## config.mk

```make
export PLATFORM = ihp-sg13g2
export DESIGN_NAME = lcd_st_channel_adapter
export DESIGN_NICKNAME = d
export VERILOG_FILES = /design/src/rtl/lcd_st_pkg.sv /design/src/rtl/lcd_st_skid_buffer.sv /design/src/rtl/lcd_st_channel_adapter.sv
export SDC_FILE = /design/constraint.sdc
export NUM_CORES = 1
export LEC_CHECK = 0
export BUFFER_PORTS_ARGS = -buffer_cell sg13g2_buf_2
export CAP_MARGIN = 30
export CORE_UTILIZATION = 52
export DETAILED_ROUTE_END_ITERATION = 12
export HOLD_SLACK_MARGIN = 0.05
export PLACE_DENSITY = 0.78
export SETUP_SLACK_MARGIN = 0.1
export SYNTH_ARGS = -nofsm -noshare
export SYNTH_HDL_FRONTEND = slang
export SYNTH_SLANG_ARGS = --single-unit
```

## constraint.sdc

```tcl
create_clock -name clk -period 1 [get_ports clk]
set_input_delay 0 -clock clk [delete_from_list [all_inputs] [get_ports clk]]
set_output_delay 0 -clock clk [all_outputs]
set_load 0.02 [all_outputs]
```

## src/rtl/lcd_st_pkg.sv

```systemverilog
// lcd_st_pkg: shared framing state and beat layout for the LCD streaming path
package lcd_st_pkg;
  typedef enum logic [1:0] {IDLE, PASS, DROP} state_t;
  localparam int BEAT_DATA_W = 8;
  localparam int BEAT_CHAN_W = 8;
  typedef struct packed {
    logic [BEAT_DATA_W-1:0] data;
    logic [BEAT_CHAN_W-1:0] channel;
    logic                   sop;
    logic                   eop;
  } beat_t;
endpackage

```

## src/rtl/lcd_st_skid_buffer.sv

```systemverilog
// lcd_st_skid_buffer: two-entry registered ready/valid stage with registered in_ready
module lcd_st_skid_buffer #(
  parameter int WIDTH = 8
) (
  input  logic             clk,
  input  logic             reset_n,
  input  logic             in_valid,
  output logic             in_ready,
  input  logic [WIDTH-1:0] in_data,
  output logic             out_valid,
  input  logic             out_ready,
  output logic [WIDTH-1:0] out_data
);
  logic [WIDTH-1:0] r_main, r_skid;
  logic             r_main_v, r_skid_v, r_ready;
  logic             w_acc, w_pop;
  assign w_acc     = in_valid && r_ready;
  assign w_pop     = r_main_v && out_ready;
  assign in_ready  = r_ready;
  assign out_valid = r_main_v;
  assign out_data  = r_main;
  // main register feeds the output; skid catches the one beat accepted while stalled
  always_ff @(posedge clk or negedge reset_n)
    if (!reset_n) begin
      r_main   <= '0;
      r_skid   <= '0;
      r_main_v <= 1'b0;
      r_skid_v <= 1'b0;
      r_ready  <= 1'b0;
    end else if (r_skid_v) begin
      if (w_pop) begin
        r_main   <= r_skid;
        r_skid_v <= 1'b0;
        r_ready  <= 1'b1;
      end
    end else if (w_acc && r_main_v && !w_pop) begin
      r_skid   <= in_data;
      r_skid_v <= 1'b1;
      r_ready  <= 1'b0;
    end else begin
      r_ready <= 1'b1;
      if (w_acc) begin
        r_main   <= in_data;
        r_main_v <= 1'b1;
      end else if (w_pop)
        r_main_v <= 1'b0;
    end
endmodule

```

## src/rtl/lcd_st_channel_adapter.sv

```systemverilog
// lcd_st_channel_adapter: maps a narrow input channel onto an offset output channel, dropping out-of-range packets
module lcd_st_channel_adapter
  import lcd_st_pkg::*;
#(
  parameter int DATA_W      = 8,
  parameter int IN_CHAN_W   = 1,
  parameter int OUT_CHAN_W  = 8,
  parameter int CHAN_OFFSET = 0,
  parameter int MAX_CHAN    = 255,
  parameter int CNT_W       = 16
) (
  input  logic                  clk,
  input  logic                  reset_n,
  output logic                  in_ready,
  input  logic                  in_valid,
  input  logic [DATA_W-1:0]     in_data,
  input  logic [IN_CHAN_W-1:0]  in_channel,
  input  logic                  in_startofpacket,
  input  logic                  in_endofpacket,
  input  logic                  out_ready,
  output logic                  out_valid,
  output logic [DATA_W-1:0]     out_data,
  output logic [OUT_CHAN_W-1:0] out_channel,
  output logic                  out_startofpacket,
  output logic                  out_endofpacket,
  output logic                  err_pulse,
  output logic [CNT_W-1:0]      drop_count
);
  localparam int BW = DATA_W + OUT_CHAN_W + 2;
  state_t                r_state;
  logic [OUT_CHAN_W-1:0] r_chan;
  logic                  r_err;
  logic [CNT_W-1:0]      r_drop;
  logic [OUT_CHAN_W:0]   w_mapped;
  logic [OUT_CHAN_W-1:0] w_chan;
  logic                  w_legal, w_acc, w_fwd;
  logic [BW-1:0]         w_beat, w_obeat;
  assign w_mapped   = (OUT_CHAN_W+1)'(in_channel) + (OUT_CHAN_W+1)'(CHAN_OFFSET);
  assign w_legal    = !w_mapped[OUT_CHAN_W] && (w_mapped[OUT_CHAN_W-1:0] <= OUT_CHAN_W'(MAX_CHAN));
  assign w_acc      = in_valid && in_ready;
  assign w_fwd      = w_acc && (in_startofpacket ? w_legal : r_state == PASS);
  assign w_chan     = in_startofpacket ? w_mapped[OUT_CHAN_W-1:0] : r_chan;
  assign w_beat     = {in_data, w_chan, in_startofpacket, in_endofpacket};
  assign err_pulse  = r_err;
  assign drop_count = r_drop;
  assign {out_data, out_channel, out_startofpacket, out_endofpacket} = w_obeat;
  // framing FSM: SOP always starts a new packet; non-SOP beats only pass while in PASS
  always_ff @(posedge clk or negedge reset_n)
    if (!reset_n) begin
      r_state <= IDLE;
      r_chan  <= '0;
      r_err   <= 1'b0;
      r_drop  <= '0;
    end else begin
      r_err <= w_acc && (in_startofpacket ? r_state != IDLE : r_state == IDLE);
      if (w_acc && in_startofpacket) begin
        r_state <= in_endofpacket ? IDLE : (w_legal ? PASS : DROP);
        if (w_legal)
          r_chan <= w_mapped[OUT_CHAN_W-1:0];
        else if (r_drop != '1)
          r_drop <= r_drop + 1'b1;
      end else if (w_acc && in_endofpacket)
        r_state <= IDLE;
    end
  lcd_st_skid_buffer #(.WIDTH(BW)) u_skid (
    .clk       (clk),
    .reset_n   (reset_n),
    .in_valid  (w_fwd),
    .in_ready  (in_ready),
    .in_data   (w_beat),
    .out_valid (out_valid),
    .out_ready (out_ready),
    .out_data  (w_obeat)
  );
endmodule
```

==> run summary, run 1 <==
• **outcome** completed
• **instance count of the mapped netlist** 179
• **sink count of the clock tree** 28
• **number of max-slew violations in the final report** 0
• **end point of the worst hold path** r_state[0]
• **number of vias per cell** 6.079
• **Buffers on Ports** 28
• **type of the most critical hold path** in2reg
• **cell taking the most area after synthesis** dfrbpq_1
• **final setup violation count** 0
• **LEAKAGE** 133.8 nW
• **number of global-route vias before repair** 1509
• **Max Clk Rate** 1010 MHz
• **worst clock skew** 0.003916 ns
• **most common cell after layout, fill and taps aside** buf_2
• **CORE AREA** 0.005309 sq mm
• **setup repair after global routing missed its margin** yes
• **global-route usage over all layers** 7.735%
• **cell internal power dissipation** 1.764 mW
• **starting utilization of the core area** 54.07%
• **CTS max path bufs** 2
• **synthesis warning total** 1
• **routed vias** 1532
• **cell area after technology mapping** 0.002870 sq mm
• **arrival time at the worst endpoint** 1.07 ns
• **worst slack at placement** -0.06015 ns
• **number of max-fanout violations in the final report** 0
• **critical path endpoint category** flip-flop
• **Seq pwr share** 68.2%
• **# diodes** 0
• **worst setup path class** reg2reg
• **proportion of power drawn by combinational gates** 10.0%
• **Placed Cells incl. Taps** 215
• **Metal4 capacity usage during global routing** 0.6053%
• **CP required** 1.08 ns
• **remaining antenna violation count** 0
• **clock root buffer** buf_4
• **number of detailed-routing iterations run before antenna repair** 4
• **wire length of the first global-routing pass** 10.07 mm
• **Crit Reg-Reg Endpoint** u_skid.out_data[16]
• **DP Wirelength** 4.630 mm
• **switching fraction of total power** 17.54%
• **WHS Path Cells** 3
• **floorplan die height** 109.3 um
• **CP Launch Point** u_skid.in_ready
• **tap cell count** 0
• **Reg2Reg Depth** 6
• **wire per inst** 26.09 um
• **global-route layer with the greatest usage** Metal2
• **final worst path period share** 99.03%
• **switching power** 375.1 uW
• **number of placement rows** 19
• **max-cap viol count** 0
• **number of antenna violations at the first check in global routing** 0
• **worst setup margin** 0.009735 ns
• **largest net degree at the start of global routing** 9
• **weighted congestion at the end of routability-driven global placement** 0.5426
• **placed inst area** 0.003146 sq mm
• **horizontal extent of the die** 109.3 um
• **First DRT Iteration DRCs** 137
• **top fanout value on the critical path** 5
• **DRC violations left** 0
• **ratio of cells with drive above 1 in the final layout** 21.83%
• **GR Util Metal2** 21.11%
• **total global routing overflow** 0
• **Worst Min Path Start** in_startofpacket
• **level count of the clock H-tree** 2
• **number of hold violations in the final report** 0
• **unique cell type count in the Yosys netlist** 29
• **worst rel slew slack** 90.67%
• **worst IR drop on VDD** 5662 uV
• **cell types occupying the most area after synthesis** dfrbpq_1 48%, o21ai_1 10%, buf_1 6.6%
• **most frequent cells in the layout** 35 x buf_2, 32 x o21ai_1, 27 x buf_1, 25 x dfrbpq_1, 23 x tielo
• **clock group share of total power** 21.8%
• **number of nets in the layout** 266
• **non-filler cells, final** 252
• **I/O pin cnt** 52
• **Layout Cell Area excl Fill** 0.003632 sq mm
• **P&R area growth vs syn** 26.55%
• **area share of the leading cell type in the synthesized netlist** 47.79%
• **share of synthesized area occupied by flip-flops and latches** 47.79%
• **post-layout minimum cycle time** 0.9903 ns
• **power density normalized to cell area** 588.8 mW/mm^2
• **setup slack, reg-to-reg** 0.01 ns
• **area of the die** 0.01195 sq mm
• **Reg2Reg Launch Point** u_skid.in_ready
• **CTS tree** done
• **number of clock buffers inserted by TritonCTS** 5
• **Post-Route WL** 6.575 mm
• **clock input transition at the sequential cells of the worst setup and hold paths** 0.05 ns
• **element type at the critical path start** flip-flop
• **worst skew pair latency** 0.20 ns
• **post-synthesis average cell area** 16.04 sq um
• **synthesized flop and latch total** 28
• **pin slew with the least headroom to its limit** 0.2340 ns
• **Metal3 Usage GRT** 10.75%
power by group through the flow:
stage | combinational (mW) | sequential, mW | clock [mW]
global placement | 0.142 | 1.48 | 0
floorplan | 0.0995 | 1.48 | 0
CTS | 0.191 | 1.46 | 0.479
finish | 0.213 | 1.46 | 0.467
detailed placement | 0.144 | 1.48 | 0
global route | 0.228 | 1.46 | 0.531
metal layers:
layer	wire length, um	vias up
Metal1	-	733
Metal2	3294	706
Metal3	2682	93
Metal4	597	0
Metal5	0	-
worst max-delay path by stage:
stage / cells after the start / slack (ns) / endpoint
finish: 6 / 0.01 / u_skid.out_data[16]
global route: 6 / -0.05 / u_skid.out_data[15]
CTS: 6 / 0.05 / u_skid.out_data[14]
detailed placement: 5 / -0.06 / u_skid.out_data[13]
global placement: 5 / 0.02 / u_skid.out_data[13]
floorplan: 5 / 0.07 / u_skid.r_skid[2]
critical path, stage by stage (launching register included):
cell      delay [ns]
dfrbpq_2        0.20
and2_2          0.12
nand3_1         0.11
buf_2           0.15
buf_1           0.09
o21ai_1         0.11
a221oi_1        0.09
cell families (layout without fill, tap and decap cells):
| kind of cell | after synthesis | in the layout | synth area share [%] |
|---|---|---|---|
| AO/OA/AOI/OAI | 48 | 48 | 17.32 |
| multiplexers | 12 | 12 | 7.712 |
| other | 1 | 23 | 0.2529 |
| flip-flops | 28 | 28 | 47.79 |
| buffers and inverters | 47 | 98 | 12.96 |
| AND/OR/NAND/NOR | 43 | 43 | 13.97 |
flip-flops by register name, indices dropped and copies added, names as in the netlist:
register / flops
err_pulse: 1
u_skid.in_ready: 1
u_skid.r_skid: 11
r_chan: 1
r_state: 1
u_skid.out_data: 11
u_skid.out_valid: 1
u_skid.r_skid_v: 1
repair_timing:
| action | in CTS | in global routing |
|---|---|---|
| setup buffers | 11 | 5 |
| hold buffers | 13 | 0 |
| endpoints found under the setup margin | 19 | 22 |
| hold endpoints to repair | 24 | 0 |
| gates resized for setup | 5 | 7 |
| pin swaps | 5 | 7 |
stage by stage:
step	total power, mW	hold WS (ns)	utilization (%)	setup TNS [ns]
after CTS	2.127	0.05386	66.95	0
after global placement	1.619	0.1783	59.26	0
after global routing	2.216	0.05925	68.42	-0.2475
final	2.139	0.07099	68.42	0
after detailed placement	1.623	0.1832	59.26	-0.09602
after floorplan	1.579	0.07933	-	0
area by class of cell:
class / count / area (sq um)
Clock buffer: 8 / 94.35
Fill cell: 235 / 1677
Tie cell: 23 / 166.9
Inverter: 13 / 70.76
Multi-Input combinational cell: 103 / 1119
Sequential cell: 28 / 1377
Timing Repair Buffer: 77 / 803.8
cell usage after synthesis (all sizes together):
master and count:
buf 34, o21ai 32, dfrbpq 28, inv 13, mux2 12, or2 12
and2 11, a221oi 10, nand2 6, nor2 4, a21oi 3, nor3 3
a22oi 2, nor4 2, a21o 1, nand2b 1, nand3 1, nand3b 1
nand4 1, nor2b 1, tielo 1
Note: power is estimated with default switching activity, not from simulation.
==> run 2, diff against run 1 <==
--- a/config.mk
+++ b/config.mk
@@ -7,10 +7,10 @@
 export LEC_CHECK = 0
 export BUFFER_PORTS_ARGS = -buffer_cell sg13g2_buf_2
 export CAP_MARGIN = 30
-export CORE_UTILIZATION = 52
+export CORE_UTILIZATION = 45
 export DETAILED_ROUTE_END_ITERATION = 12
 export HOLD_SLACK_MARGIN = 0.05
-export PLACE_DENSITY = 0.78
+export PLACE_DENSITY = 0.68
 export SETUP_SLACK_MARGIN = 0.1
 export SYNTH_ARGS = -nofsm -noshare
 export SYNTH_HDL_FRONTEND = slang
==> run summary, run 2 (synthesis gave the netlist of run 1 again) <==
• **LEAKAGE** 171.9 nW, +28%
• **Reg2Reg Launch Point** u_skid.in_ready
• **worst setup path class** reg2reg
• **number of placement rows** 20, +1
• **Metal3 Usage GRT** 10.52%, -0.24 points
• **Critical-path top delay cell** dfrbpq_2
• **CTS tree** done
• **First DRT Iteration DRCs** 120, -12%
• **setup repair after global routing missed its margin** yes
• **Slowest Stage Delay on Critical Path** 0.19 ns, about the same
• **Seq pwr share** 69.2%, +1.0 points
• **area of the die** 0.01319 sq mm, +10%
• **clock group share of total power** 21.8%, about the same
• **number of vias per cell** 5.865, -3.5%
• **number of nets in the layout** 259, -2.6%
• **CORE AREA** 0.005988 sq mm, +13%
• **outcome** completed
• **Setup TNS** 0 ns, unchanged
• **type of the most critical hold path** in2reg
• **wire length of the first global-routing pass** 9.554 mm, -5.1%
• **switching fraction of total power** 16.98%, -0.56 points
• **worst rel slew slack** 88.97%, -1.7 points
• **global-route usage over all layers** 6.642%, -1.1 points
• **CP Launch Point** u_skid.in_ready
• **worst skew pair latency** 0.20 ns, about the same
• **DRC violations left** 0, unchanged
• **total global routing overflow** 0, unchanged
• **largest net degree at the start of global routing** 9, unchanged
• **Buffers on Ports** 28, unchanged
• **number of global-route vias before repair** 1500, -0.60%
• **number of detailed-routing iterations run before antenna repair** 4, unchanged
• **arrival time at the worst endpoint** 1.01 ns, -0.06 ns
• **Worst Min Path Start** out_ready
• **Reg2Reg Depth** 5, -1
• **switching power** 357.6 uW, -4.7%
• **proportion of power drawn by combinational gates** 9.0%, -1.0 points
• **I/O pin cnt** 52, unchanged
• **GR Util Metal2** 16.56%, -4.5 points
• **sequence of cells on the critical path** and2_2 > nand2_2 > nor3_2 > buf_8 > mux2_2
• **DP Wirelength** 4.563 mm, -1.5%
• **remaining antenna violation count** 0, unchanged
• **pin slew with the least headroom to its limit** 0.2767 ns, +0.04267 ns
• **worst clock skew** 0.005214 ns, +0.001298 ns
• **horizontal extent of the die** 114.9 um, +5.1%
• **Metal4 capacity usage during global routing** 0.2199%, -0.39 points
• **number of antenna violations at the first check in global routing** 0, unchanged
• **post-layout minimum cycle time** 0.9281 ns, -0.06215 ns
• **power density normalized to cell area** 589.8 mW/mm^2, +0.17%
• **element type at the critical path start** flip-flop
• **worst setup margin** 0.07188 ns, +0.06215 ns
• **number of hold violations in the final report** 0, unchanged
• **number of max-fanout violations in the final report** 0, unchanged
• **sink count of the clock tree** 28, unchanged
• **Max Clk Rate** 1077 MHz, +6.7%
• **# diodes** 0, unchanged
• **cell internal power dissipation** 1.748 mW, -0.87%
• **number of max-slew violations in the final report** 0, unchanged
• **worst IR drop on VDD** 4359 uV, -23%
• **top fanout value on the critical path** 5, unchanged
• **tap cell count** 0, unchanged
• **clock root buffer** buf_4
• **starting utilization of the core area** 47.94%, -6.1 points
• **CP required** 1.08 ns, about the same
• **routed vias** 1437, -6.2%
• **max-cap viol count** 0, unchanged
• **most common cell after layout, fill and taps aside** buf_2
• **global-route layer with the greatest usage** Metal2
• **ratio of cells with drive above 1 in the final layout** 21.22%, -0.60 points
• **floorplan die height** 114.9 um, +5.1%
• **WHS Path Cells** 4, +1
• **final worst path period share** 92.81%, -6.2 points
• **CTS max path bufs** 2, unchanged
• **Post-Route WL** 6.081 mm, -7.5%
• **number of clock buffers inserted by TritonCTS** 5, unchanged
• **level count of the clock H-tree** 2, unchanged
• **P&R area growth vs syn** 24.40%
• **most frequent cells in the layout** 33 x buf_2, 32 x o21ai_1, 25 x dfrbpq_1, 23 x tielo, 23 x buf_1
• **weighted congestion at the end of routability-driven global placement** 0.5290, -2.5%
• **critical path endpoint category** flip-flop
• **clock input transition at the sequential cells of the worst setup and hold paths** 0.05 ns, about the same
• **post-route total power** 2.106 mW, -1.5%
• **wire per inst** 24.82 um, -4.9%
• **worst slack at placement** 0.04345 ns, +0.1036 ns
• **final setup violation count** 0, unchanged
-- run 2: path summary, 6_finish.rpt --
check / end / slack (ns)
min in group asynchronous: u_skid.out_data[14] / 0.39
setup reg to reg: u_skid.r_skid[13] / 0.07
max in group asynchronous: u_skid.out_data[17] / 0.26
setup / recovery: u_skid.r_skid[13] / 0.07
hold / removal: u_skid.out_valid / 0.08
hold reg to reg: u_skid.r_skid[1] / 0.32
-- run 2: power groups by stage --
stage                     clock, mW  sequential [mW]  combinational [mW]
after floorplan                   0             1.48              0.0995
after global placement            0             1.48               0.139
after detailed placement          0             1.48               0.141
after CTS                     0.476             1.46               0.178
after global routing          0.510             1.46               0.206
final                         0.459             1.46               0.189
-- run 2: metal layers --
metal   routed length [um]  part of all wire, %
Metal5                   0                    0
Metal4                 215                  3.5
Metal3                2656                   44
Metal2                3209                   53
-- run 2: per-stage QoR --
stage / cell area (sq um) / hold WS, ns / cells / utilization, %
final: 3571 / 0.08324 / 245 / 59.64
after detailed placement: 3164 / 0.1830 / 216 / 52.85
after CTS: 3536 / 0.07018 / 241 / 59.06
after global placement: 3164 / 0.1750 / 216 / 52.85
after global routing: 3571 / 0.08886 / 245 / 59.64
after floorplan: 3032 / 0.07933 / 201 / -
-- run 2: cell type report --
cell class	count	area (sq um)
Clock buffer	8	94.35
Fill cell	330	2417
Inverter	13	70.76
Multi-Input combinational cell	103	1119
Sequential cell	28	1377
Tie cell	23	166.9
Timing Repair Buffer	70	742.1
-- run 2: timing repair --
item / CTS / global route
cloned: 0 / 0
setup endpoints to repair: 20 / 21
setup buffers: 4 / 4
pin swaps: 2 / 3
resized for setup: 8 / 3
hold endpoints to repair: 25 / 0
hold buffers: 13 / 0
-- run 2: critical path: cells and delay by family, from the launching register on --
family	cells	cell delay, ns
and+or+nand+nor	3	0.33
DFF	1	0.19
muxes	1	0.17
buffers and inverters	1	0.13
